File: src/rtl/hazard_ctrl.sv
// hazard_ctrl
//   Hazard and forwarding controller for the in-order pipeline. It keeps a
//   scoreboard of the instructions issued past ID. Slot 1 is EX and slot DEPTH
//   is writeback. From that scoreboard it produces:
//     - the load/multi-cycle-use stall,
//     - the branch squash,
//     - the EX forward selects,
//     - the ID/EX writeback bypass.
//   It also keeps saturating stall and flush performance counters.
//
// Ports
//   clock, reset              rising-edge clock, synchronous active-high reset
//   id_valid                  ID holds a real instruction
//   id_rs, id_rt              ID source registers
//   id_use_rs, id_use_rt      ID actually reads the source
//   id_dst, id_wr             ID destination register and write enable
//   id_load, id_mul           ID is a load / a multi-cycle op (load wins)
//   branch_taken              branch resolved in slot BR_SLOT is taken
//   stall                     hold PC and IF/ID, bubble into slot 1
//   flush                     squash IF/ID and the slots younger than BR_SLOT
//   fwd_rs, fwd_rt            EX operand select: 0 = ID/EX operand,
//                             k = result held in slot k+1
//   id_wb_rs, id_wb_rt        ID/EX operand captures the writeback value
//   stall_cnt, flush_cnt      saturating cycle counters

module hazard_ctrl #(
  parameter int DEPTH      = 3,
  parameter int REG_AW     = 5,
  parameter int LOAD_READY = 3,
  parameter int MUL_READY  = 3,
  parameter int BR_SLOT    = 2,
  parameter int CNT_W      = 16,
  localparam int FW        = $clog2(DEPTH)
) (
  input  logic              clock,
  input  logic              reset,
  input  logic              id_valid,
  input  logic [REG_AW-1:0] id_rs,
  input  logic [REG_AW-1:0] id_rt,
  input  logic              id_use_rs,
  input  logic              id_use_rt,
  input  logic [REG_AW-1:0] id_dst,
  input  logic              id_wr,
  input  logic              id_load,
  input  logic              id_mul,
  input  logic              branch_taken,
  output logic              stall,
  output logic              flush,
  output logic [FW-1:0]     fwd_rs,
  output logic [FW-1:0]     fwd_rt,
  output logic              id_wb_rs,
  output logic              id_wb_rt,
  output logic [CNT_W-1:0]  stall_cnt,
  output logic [CNT_W-1:0]  flush_cnt
);

  // Wide enough to hold a ready slot number up to DEPTH.
  localparam int RW = $clog2(DEPTH + 1);

  // Scoreboard, index 1 = EX ... DEPTH = writeback.
  logic              sb_vld    [1:DEPTH];
  logic              sb_wr     [1:DEPTH];
  logic [REG_AW-1:0] sb_dst    [1:DEPTH];
  logic [RW-1:0]     sb_rdy    [1:DEPTH];
  logic [REG_AW-1:0] sb_rs     [1:DEPTH];
  logic [REG_AW-1:0] sb_rt     [1:DEPTH];
  logic              sb_use_rs [1:DEPTH];
  logic              sb_use_rt [1:DEPTH];

  logic              stall_hit;
  logic              issue;

  // A source depends on a slot's result only when the slot really writes a
  // register. Register 0 is hard-wired, so it never creates a dependency.
  function automatic logic src_hit(input logic              vld,
                                   input logic              wr,
                                   input logic [REG_AW-1:0] dst,
                                   input logic              use_src,
                                   input logic [REG_AW-1:0] src);
    return vld && wr && use_src && (src != '0) && (dst == src);
  endfunction

  // Returns the first slot at which the result of the ID instruction can be
  // forwarded.
  function automatic logic [RW-1:0] ready_slot(input logic ld, input logic ml);
    if (ld)      return RW'(LOAD_READY);
    else if (ml) return RW'(MUL_READY);
    else         return RW'(2);
  endfunction

  // The counter holds at all-ones instead of wrapping.
  function automatic logic [CNT_W-1:0] sat_inc(input logic [CNT_W-1:0] v);
    return (&v) ? v : v + 1'b1;
  endfunction

  // ---- ID stage: hazard detection against slots 1..DEPTH-1 ----
  // A producer in slot k reaches slot k+1 when the consumer enters EX. If that
  // slot is still short of the producer's ready slot, the consumer must wait.
  always_comb begin
    stall_hit = 1'b0;
    for (int k = 1; k < DEPTH; k++) begin
      if ((src_hit(sb_vld[k], sb_wr[k], sb_dst[k], id_use_rs, id_rs) ||
           src_hit(sb_vld[k], sb_wr[k], sb_dst[k], id_use_rt, id_rt)) &&
          ((k + 1) < 32'(sb_rdy[k])))
        stall_hit = 1'b1;
    end
  end

  // The branch squash wins over the stall. The instruction that would stall
  // is discarded anyway.
  always_comb begin
    flush = branch_taken && !reset;
    stall = id_valid && stall_hit && !flush && !reset;
    issue = id_valid && !stall && !flush;
  end

  // ---- ID stage: writeback bypass from slot DEPTH ----
  // The register-file write and the ID/EX capture happen on the same edge. The
  // read in ID would otherwise see the old register value.
  always_comb begin
    id_wb_rs = !reset && src_hit(sb_vld[DEPTH], sb_wr[DEPTH], sb_dst[DEPTH],
                                 id_use_rs, id_rs);
    id_wb_rt = !reset && src_hit(sb_vld[DEPTH], sb_wr[DEPTH], sb_dst[DEPTH],
                                 id_use_rt, id_rt);
  end

  // ---- EX stage: forward selects for the instruction in slot 1 ----
  // The scan runs from oldest to youngest, so the youngest (smallest k)
  // producer overwrites any older match.
  always_comb begin
    fwd_rs = '0;
    fwd_rt = '0;
    for (int k = DEPTH; k >= 2; k--) begin
      if (src_hit(sb_vld[k], sb_wr[k], sb_dst[k], sb_use_rs[1], sb_rs[1]))
        fwd_rs = FW'(k - 1);
      if (src_hit(sb_vld[k], sb_wr[k], sb_dst[k], sb_use_rt[1], sb_rt[1]))
        fwd_rt = FW'(k - 1);
    end
    if (!sb_vld[1] || reset) begin
      fwd_rs = '0;
      fwd_rt = '0;
    end
  end

  // ---- Scoreboard shift: valid bits and counters ----
  // On a flush, the instructions that were younger than the branch (old slots
  // 1..BR_SLOT-1) are killed as they shift. The branch and older slots move on
  // untouched.
  always_ff @(posedge clock) begin
    if (reset) begin
      for (int k = 1; k <= DEPTH; k++) sb_vld[k] <= 1'b0;
      stall_cnt <= '0;
      flush_cnt <= '0;
    end else begin
      sb_vld[1] <= issue;
      for (int k = 2; k <= DEPTH; k++)
        sb_vld[k] <= sb_vld[k-1] && !(flush && ((k - 1) < BR_SLOT));
      if (stall) stall_cnt <= sat_inc(stall_cnt);
      if (flush) flush_cnt <= sat_inc(flush_cnt);
    end
  end

  // ---- Scoreboard shift: payload ----
  // The payload fields are qualified by sb_vld, so they need no reset.
  always_ff @(posedge clock) begin
    sb_wr[1]     <= id_wr;
    sb_dst[1]    <= id_dst;
    sb_rdy[1]    <= ready_slot(id_load, id_mul);
    sb_rs[1]     <= id_rs;
    sb_rt[1]     <= id_rt;
    sb_use_rs[1] <= id_use_rs;
    sb_use_rt[1] <= id_use_rt;
    for (int k = 2; k <= DEPTH; k++) begin
      sb_wr[k]     <= sb_wr[k-1];
      sb_dst[k]    <= sb_dst[k-1];
      sb_rdy[k]    <= sb_rdy[k-1];
      sb_rs[k]     <= sb_rs[k-1];
      sb_rt[k]     <= sb_rt[k-1];
      sb_use_rs[k] <= sb_use_rs[k-1];
      sb_use_rt[k] <= sb_use_rt[k-1];
    end
  end

endmodule

File: config.mk
export PLATFORM = ihp-sg13g2
export DESIGN_NAME = hazard_ctrl
export DESIGN_NICKNAME = d
export VERILOG_FILES = /design/src/rtl/hazard_ctrl.sv
export SDC_FILE = /design/constraint.sdc
export NUM_CORES = 1
export LEC_CHECK = 0
export ABC_AREA = 1
export ABC_CLOCK_PERIOD_IN_PS = 1600
export BUFFER_PORTS_ARGS = -buffer_cell sg13g2_buf_2
export CAP_MARGIN = 20
export CORE_ASPECT_RATIO = 0.9
export CORE_MARGIN = 25
export CORE_UTILIZATION = 25
export CTS_BUF_LIST = sg13g2_buf_4 sg13g2_buf_8
export DETAILED_ROUTE_END_ITERATION = 7
export HOLD_SLACK_MARGIN = 0.1
export PLACE_DENSITY = 0.46
export SETUP_SLACK_MARGIN = 0.15
export SLEW_MARGIN = 20
export SYNTH_ARGS = -nofsm -noshare
export SYNTH_HDL_FRONTEND = slang
export SYNTH_SLANG_ARGS = --single-unit
export TNS_END_PERCENT = 100
File: constraint.sdc
create_clock -name clock -period 1.6 [get_ports clock]
set_input_delay 0.08 -clock clock [delete_from_list [all_inputs] [get_ports clock]]
set_output_delay 0.08 -clock clock [all_outputs]
set_load 0.005 [all_outputs]
After elaboration in Yosys (flattened, before gate mapping)
Memories as Yosys holds them, arrays and structs flattened.
Index checks and enable logic that the tools add are counted.
Word-level totals
  bits in latches: 0
  memories: 8
  bits in read-only memories: 0
  register bits after elaboration: 32
  RAM bits: 63
  word-level logic and storage cells: 92
  bits of input ports: 24
  output and inout bits: 40
Operators by class
  multiply operators: 0
  bitwise gates (word level): 5
  order comparisons: 1
  divide/modulo/power cells: 0
  reductions and logical operators: 51
  $add $sub $neg: 2
  shift-type cells: 0
  muxes and demuxes: 15
  equality and inequality tests: 8
Memory list
  sb_dst: words 3, width 5, rd ports 3, clocked after Yosys merged registers in 0, write ports 3, line 63  | logic [REG_AW-1:0] sb_dst [1:DEPTH];
  sb_rs: words 3, width 5, rd ports 2, clocked after Yosys merged registers in 0, write ports 3, line 65  | logic [REG_AW-1:0] sb_rs [1:DEPTH];
  sb_rt: words 3, width 5, rd ports 2, clocked after Yosys merged registers in 0, write ports 3, line 66  | logic [REG_AW-1:0] sb_rt [1:DEPTH];
  sb_rdy: words 3, width 2, rd ports 2, clocked after Yosys merged registers in 0, write ports 3, line 64  | logic [RW-1:0] sb_rdy [1:DEPTH];
  sb_use_rs: words 3, width 1, rd ports 2, clocked after Yosys merged registers in 0, write ports 3, line 67  | logic sb_use_rs [1:DEPTH];
  sb_use_rt: words 3, width 1, rd ports 2, clocked after Yosys merged registers in 0, write ports 3, line 68  | logic sb_use_rt [1:DEPTH];
  +2 memories
Operator list (count)
  $eq 5x5->1: 8
  $logic_and 1x1->1: 37
  $add 16x1->16 const B: 2
  $reduce_and 16->1: 2
  $reduce_bool 5->1: 4
  $mux 2: 7
  $mux 1: 8
  $logic_not 1->1: 4
  $reduce_and 2->1: 2
  $or 1x1->1: 3
  $logic_or 1x1->1: 2
  $lt 2x2->1 const A: 1
  $not 1->1: 2

Logic depth before layout (Yosys ltp)
Gate-level depths: netlist of run 1.
An unclocked memory read counts as a cell.
  word-level depth: 15
  mapped depth: 15
  mapped depth without buffers: 14

Worst setup path before layout of run 1
Ideal clock, no wire load.
  path kind: register to register
  start point: register flush_cnt[0]
  end point: register flush_cnt[10]
  stages on the path, launching flop included: 12
  buffers on the path: 1
  data arrival time: 1491 ps
  path slack: -17 ps
  data required time: 1474 ps
  library setup time: 126 ps
  clock period less this slack: 1617 ps
  cells stage by stage: dfrbpq_1 nand2_2 nor3_2 nand4_1 nor3_2 nand4_1 nor3_2 nand3_1 nand2_2 buf_8 nand2_2 a21oi_2
On the way
  cells in the longest elaborated chain, start to end: 3
  elaborated cells on any way between the ends: 4
  those cells by class: add/sub (1); bitwise (1); reduce/logical (2)
Ends and longest elaborated chain
  start: declaration: line 54  | output logic [CNT_W-1:0] flush_cnt
  start signal: assignment: line 159  | if (flush) flush_cnt <= sat_inc(flush_cnt);
  parallel branches: the longest is 3 deep, another holds $add 16x1->16
Parallel ways; which one is timed is not known.
A chain may end at the register's enable or synchronous reset.

Worst setup path after layout of run 1
  start point: register stall_cnt[1]
  end point: register stall_cnt[2]
On the way
  cells in the longest elaborated chain, start to end: 3
  elaborated cells on any way between the ends: 4
  those cells by class: add/sub (1); bitwise (1); reduce/logical (2)
Ends and longest elaborated chain
  start: declaration: line 53  | output logic [CNT_W-1:0] stall_cnt,
  start signal: assignment: line 158  | if (stall) stall_cnt <= sat_inc(stall_cnt);
  parallel branches: the longest is 3 deep, another holds $add 16x1->16
Parallel ways; which one is timed is not known.

==> results.toml, run 1 <==
[timing]
final.setup.worst_slack_ps = -71.7
finalSetupTns_ps = -71.7
worst-slew-pin-transition_ps = 259
slew_viol_final = 0
final-setup-viol-count = 1
max-slew-margin-rel_pct = 89.7
finalWorstPathRequiredPeriod_ps = 1670
post-route-period-util_pct = 104
timing.fmax_mhz = 598
grt_setup_unrepaired = "true"
final_worst_clock_skew_ps = 5.93
timing_hold_violations_final = 0
fanout_violations = 1

[synth]
synth-compound-area-share_pct = 6.76
syn-mean-instance-area_sq_um = 16.2
simple_gate_share_of_the_synthesized_area_pct = 26.0
ys_seq_area_share_pct = 53.3
yosys_register_bits = 66
cell_area_synth_sq_mm = 0.00607
syn-instance-count = 374
muxShareOfSynthArea_pct = 0
synth_xor_xnor_area_share_pct = 8.14
synth.lib_cells_used.distinct = 31
synth_largest_type_area_fraction_pct = 53.3
synth_area_leader_cell = "sg13g2_dfrbpq_1"
netlist_top_cells_area = "sg13g2_dfrbpq_1 (53%), sg13g2_nand2_1 (6.7%), sg13g2_xnor2_1 (5.0%), sg13g2_inv_1 (3.9%), sg13g2_nor2_1 (3.8%)"
main_combinational_cell_family_by_area_after_synthesis = "simple AND/OR/NAND/NOR gates"
ys.warnings.count = 4

[critical_path]
reg2reg_setup_slack_ps = -70
regToRegEndpoint = "stall_cnt[2]"
crit_path_max_fanout = 2
critPathLaunchType = "flip-flop"
worst_r2r_startpoint = "stall_cnt[1]"
critical_path_required_ps = 1710
worst_r2r_path_depth = 21
critPathKind = "flip-flop to flip-flop"
worstSetupEndpointType = "flip-flop"
timing.critical_path.arrival_ps = 1780

[clocking]
h-tree-depth = 4
cts_tree = "done"
worst_setup_hold_path_clk_slew_ps = 30
ctsRootBufferMaster = "sg13g2_buf_8"
insertion_delay_ps = 230
clock_sink_count = 66
cts-buffers-inserted = 17
clock_tree.buffer_depth = 2

[finish]
layout.cells.most_common_list = "sg13g2_buf_1 (68), sg13g2_tiehi (66), sg13g2_buf_2 (66), sg13g2_dfrbpq_1 (59), sg13g2_inv_1 (55)"
syn_to_final_growth_pct = 47.8
layout-drive-gt1-share_pct = 30.0
fillers = 1534
n_antenna_cell = 0
instances_no_fill = 629
layout_commonest_cell = "sg13g2_buf_1"
final_nets = 641

[global_route]
first_pass_grt_wire_length_um = 20600
grt_pass1_vias = 3169
gr_overflow_total = 0
pin_count_of_the_biggest_net_entering_global_routing = 17
initial_antenna_violation_count = 0
grt_use_total_pct = 4.39

[run_status]
outcome = "finished with violations"
failed_checks = "max-fanout violations, negative setup slack"

[die]
die_width_um = 214
ios = 64
start_util_pct = 25.8
floorplan.rows = 38
floorplan.core_area_sq_mm = 0.0235
die_outline_area_sq_mm = 0.0424
floorplan.die.height_um = 198
tapcell.inserted = 0

[power_and_ir_drop]
post-layout-total-power_mw = 3.79
leakagePower_nw = 953
power.density_cell_area_mw_per_mm2 = 423
vdd.ir_drop.worst_uv = 5070

[route]
vias_per_cell = 4.92
drt.antenna.violating_nets = 0
routed_wirelength_um = 13800
detail_route.drc_violations = 0
detailed_routing_iteration_count_for_the_pre_antenna_repair_pass = 4
wl_per_cell_um = 21.9
routed-via-count = 3097
drt_iter0_markers = 108

[placement]
numPortBuffers = 63
placed_cells_incl_taps = 523
globalplace.congestion = 0.504
hpwl_um = 10200

[worst_hold_path]
hold_path_startpoint = "sb_wr[0][2]"
hold_depth = 0
hold-path-endpoint = "sb_wr[0][3]"
hold_path.class = "flip-flop to flip-flop"

[job]
max-cap-violations = 0
[cells in the mapped netlist]
cell,instances
sg13g2_a22oi_1,7
sg13g2_dfrbpq_1,66
sg13g2_or2_1,1
sg13g2_nor2_1,32
sg13g2_and4_1,3
sg13g2_o21ai_1,4
sg13g2_nand2_2,7
sg13g2_xor2_1,13
sg13g2_nand4_1,9
sg13g2_inv_1,43
sg13g2_nor2b_1,9
sg13g2_nor3_2,4
sg13g2_nor4_1,5
sg13g2_tiehi,1
sg13g2_and3_1,2
sg13g2_nand2b_1,4
sg13g2_nand3b_1,1
sg13g2_a21oi_2,6
sg13g2_a21oi_1,20
sg13g2_nand2_1,56
sg13g2_xnor2_1,21
sg13g2_buf_4,2
sg13g2_nand3_1,24
sg13g2_buf_2,1
sg13g2_nor3_1,16
sg13g2_buf_1,6
sg13g2_nor2_2,4
sg13g2_and2_1,3
sg13g2_inv_2,1
sg13g2_buf_8,1
sg13g2_a221oi_1,2
[final cells by class]
cell class,count,area (sq um),share of cell area [%]
repair buffers,169,1740,19.4
clock buffers,17,401,4.47
multi-input cells,253,2760,30.8
inverters,44,256,2.85
flip-flops and latches,66,3250,36.2
clock inverters,14,76.2,0.850
tie cells,66,479,5.34
[report_power, final]
part	internal (mW)	switching [mW]
sequential	2.26	0.0317
clock	0.798	0.498
combinational	0.104	0.103
total	3.16	0.633
[cells by family (layout without fill, tap and decap cells)]
kind of cell	count (synthesis)	count (layout)
buffers and inverters	54	244
DFF	66	66
AOI/OAI and AO/OA	39	39
and+or+nand+nor	180	180
xor gates and xnor gates	34	34
other	1	66
[routing by layer]
metal / up-vias / global-route usage, % / wire length [um]
Metal1: 1709 / - / -
Metal3: 27 / 7.63 / 6340
Metal4: 0 / 0 / 186
Metal5: - / 0 / 0
Metal2: 1361 / 10.2 / 7260
[repair_timing]
item / 4_1_cts / 5_1_grt
gates resized for setup: 41 / 33
setup buffers: 37 / 15
endpoints found under the hold margin: 22 / 0
pin swaps: 19 / 23
endpoints found under the setup margin: 31 / 35
hold buffers: 23 / 0
[sequential cells by signal, indices dropped and copies added (netlist names)]
name,count
flush_cnt,16
stall_cnt,16
sb_dst,15
sb_rs,5
sb_rt,5
sb_vld,3
sb_wr,3
sb_rdy,1
sb_use_rs,1
sb_use_rt,1
[stage by stage]
step           utilization [%]  hold slack [ps]  worst slack, ps  area (sq um)
3_3_place_gp              31.2              172            -13.0          7340
2_1_floorplan                -              112             9.08          6610
5_1_grt                   38.1              235             -125          8960
3_5_place_dp              31.2              171            -44.0          7340
4_1_cts                   36.9              237             3.61          8670
6_report                  38.1              235            -71.7          8960
[worst max-delay path: stages, from the launching register on]
cell and delay [ps]:
sg13g2_dfrbpq_2 190, sg13g2_nand2_2 70, sg13g2_buf_1 80, sg13g2_buf_1 60, sg13g2_buf_1 60, sg13g2_buf_1 60, sg13g2_buf_1 60, sg13g2_buf_1 70
sg13g2_buf_2 80, sg13g2_buf_1 60, sg13g2_buf_1 60, sg13g2_buf_1 60, sg13g2_buf_1 60, sg13g2_buf_1 70, sg13g2_buf_1 60, sg13g2_buf_1 60
sg13g2_buf_1 60, sg13g2_buf_1 60, sg13g2_xnor2_1 110, sg13g2_nand2_2 50, sg13g2_nand2_2 50, sg13g2_nor2_2 60
[how the worst max path moves through the flow]
| stage | from | end | slack, ps |
|---|---|---|---|
| after CTS | sb_dst[0][9] | stall | 4 |
| final | stall_cnt[1] | stall_cnt[2] | -70 |
| after global placement | flush_cnt[0] | flush_cnt[9] | -10 |
| after floorplan | flush_cnt[0] | flush_cnt[10] | 9 |
| after detailed placement | stall_cnt[1] | stall_cnt[4] | -40 |
| after global routing | stall_cnt[1] | stall_cnt[2] | -130 |
(Power assumes the default switching activity.)
==> inputs of run 2 (changes only) <==
Settings changed: BUFFER_PORTS_ARGS -buffer_cell sg13g2_buf_2 to default, DONT_BUFFER_PORTS from default to 1, PLACE_DENSITY 0.46 to 0.43.
==> run 2 against run 1 <==
  * The flow finishes with violations (max-fanout violations)
  * Clock skew shrank 1.5 ps
  * Worst setup slack better by 96 ps
  * Non-clock buffer count shrank 55
  * Largest cell class unchanged
  * Global-route usage up 0.23 points
  * Hold slack lost 120 ps
  * First-iteration DRC count decreased by 10%
  * Critical endpoint is now stall_cnt[8]
  * Final cell count shrank 8.1%
==> results.toml, run 2 (same netlist as run 1, synthesis figures left out) <==
[global_route]
grt_pass1_vias = 3085
grt_use_total_pct = 4.61
initial_antenna_violation_count = 0
pin_count_of_the_biggest_net_entering_global_routing = 17
gr_overflow_total = 0
first_pass_grt_wire_length_um = 21600

[critical_path]
worst_setup_path_end = "stall_cnt[8]"
cp.buffers_inverters = 9
path_depth = 18
regToRegEndpoint = "stall_cnt[8]"
worst_r2r_startpoint = "stall_cnt[1]"
startpoint = "stall_cnt[1]"
timing.critical_path.cells = "nand2_2, nor2_2, nand2_2, nor2b_2, nand2_2, nor2b_2, buf_1, buf_1, buf_1, buf_1, buf_1, buf_1, buf_1, buf_1, buf_2, nor2b_2, nand3_1, a21oi_1"
reg2reg_setup_slack_ps = 20
path_common_cell = "sg13g2_buf_1"
crit_slowest_cell = "sg13g2_dfrbpq_2"
worstSetupEndpointType = "flip-flop"
critical_path_required_ps = 1700
crit_path_max_fanout = 3
crit_path_largest_cell_delay_ps = 190
critPathLaunchType = "flip-flop"
worst_r2r_path_depth = 18
timing.critical_path.arrival_ps = 1680
critPathKind = "flip-flop to flip-flop"
critical-path-top-delay-family = "simple AND/OR/NAND/NOR gates"

[timing]
final.setup.worst_slack_ps = 24.7
final-setup-viol-count = 0
max-slew-margin-rel_pct = 88.7
grt_setup_unrepaired = "true"
finalSetupTns_ps = 0
worst-slew-pin-transition_ps = 283
slew_viol_final = 0
finalWorstPathRequiredPeriod_ps = 1580
timing_hold_violations_final = 0
post-route-period-util_pct = 98.5
timing.fmax_mhz = 635
final_worst_clock_skew_ps = 4.41
fanout_violations = 1

[power_and_ir_drop]
share_clk_of_total_power_pct = 34.6
power.density_cell_area_mw_per_mm2 = 447
leakagePower_nw = 978
power_switching_share_pct = 16.7
netSwitchingPower_mw = 0.633
pwr-share-seq_pct = 60.5
power.combinational.fraction_pct = 4.9
vdd.ir_drop.worst_uv = 5650
internal_power_mw = 3.15
post-layout-total-power_mw = 3.78

[clocking]
cts-buffers-inserted = 17
h-tree-depth = 4
clock_tree.buffer_depth = 2
worst_setup_hold_path_clk_slew_ps = 30
cts_tree = "done"
clock_sink_count = 66
insertion_delay_ps = 230
ctsRootBufferMaster = "sg13g2_buf_8"

[finish]
design_area_sq_mm = 0.00846
fillers = 1544
largestRegisters = "flush_cnt x16, stall_cnt x16, sb_dst x15"
layout-drive-gt1-share_pct = 20.7
final_nets = 586
instances_no_fill = 578
layout_commonest_cell = "sg13g2_tiehi"
layout.cells.most_common_list = "sg13g2_tiehi (66), sg13g2_buf_1 (65), sg13g2_dfrbpq_1 (58), sg13g2_inv_1 (54), sg13g2_nand2_2 (33)"
syn_to_final_growth_pct = 39.5

[route]
routed-via-count = 2938
wl_per_cell_um = 24.5
drt_iter0_markers = 97
detailed_routing_iteration_count_for_the_pre_antenna_repair_pass = 6
drt.antenna.violating_nets = 0
vias_per_cell = 5.08
routed_wirelength_um = 14100
detail_route.drc_violations = 0

[die]
floorplan.rows = 38
die_outline_area_sq_mm = 0.0424
floorplan.core_area_sq_mm = 0.0235
start_util_pct = 25.8
floorplan.die.height_um = 198
die_width_um = 214
ios = 64
tapcell.inserted = 0

[placement]
post_place_instance_area_sq_mm = 0.00683
worst_slack_placed_ps = -63.9
hpwl_um = 10300
numPortBuffers = 0
globalplace.congestion = 0.505
placed_cells_incl_taps = 468

[run_status]
outcome = "finished with violations"
failed_checks = "max-fanout violations"

[worst_hold_path]
hold_path.class = "primary input to flip-flop"
hold_path_startpoint = "reset"

[job]
max-cap-violations = 0
run 2: cell types whose count changed in the layout (fill, tap and decap cells not counted), sizes merged:
cell         before  now
antennanp         0    4
buf             163  102
dlygate4sd3      23   29
run 2: cell type report:
cell class	instances	area (sq um)	share of cell area (%)
clock buffers	17	401	4.74
flip-flops and latches	66	3250	38.4
tie cells	66	479	5.66
repair buffers	114	1280	15.2
diodes	4	21.8	0.257
inverters	44	258	3.04
multi-input cells	253	2700	31.9
clock inverters	14	76.2	0.901
run 2: worst min path at each step:
stage,end,cells after the start,slack [ps]
final,stall_cnt[3],4,120
after global routing,stall_cnt[3],4,140
after CTS,stall_cnt[3],4,120
after detailed placement,sb_dst[0][8],0,110
after global placement,sb_dst[0][8],0,110
after floorplan,sb_dst[0][5],0,110
run 2: power groups by stage:
stage                     Sequential [mW]  Clock [mW]  Combinational, mW
after global placement               2.31           0              0.124
after global routing                 2.29        1.44              0.208
after CTS                            2.29        1.36              0.180
after detailed placement             2.31           0              0.125
final                                2.29        1.31              0.186
after floorplan                      2.30           0              0.101
run 2: worst min-delay path, cell delays in order:
cell and delay, ps:
sg13g2_inv_2 40, sg13g2_buf_1 110, sg13g2_nand2_1 50, sg13g2_nor2_1 30
run 2: stage by stage:
step | hold slack, ps | utilization (%)
floorplan | 112 | -
CTS | 124 | 35.0
finish | 119 | 36.0
detailed placement | 113 | 29.1
global route | 138 | 35.9
global placement | 113 | 29.1
run 2: timing repair:
action,CTS,global route
hold endpoints to repair,34,0
setup buffers,38,7
pin swaps,17,20
resized for setup,36,30
endpoints found under the setup margin,31,34
hold buffers,29,0
run 2: per-layer routing:
layer | track usage (%) | up-vias | part of all wire (%) | wire length, um
Metal1 | - | 1609 | - | -
Metal2 | 11.0 | 1289 | 53 | 7450
Metal3 | 7.74 | 40 | 46 | 6510
Metal4 | 0 | 0 | 1.3 | 178
Metal5 | 0 | - | 0 | 0
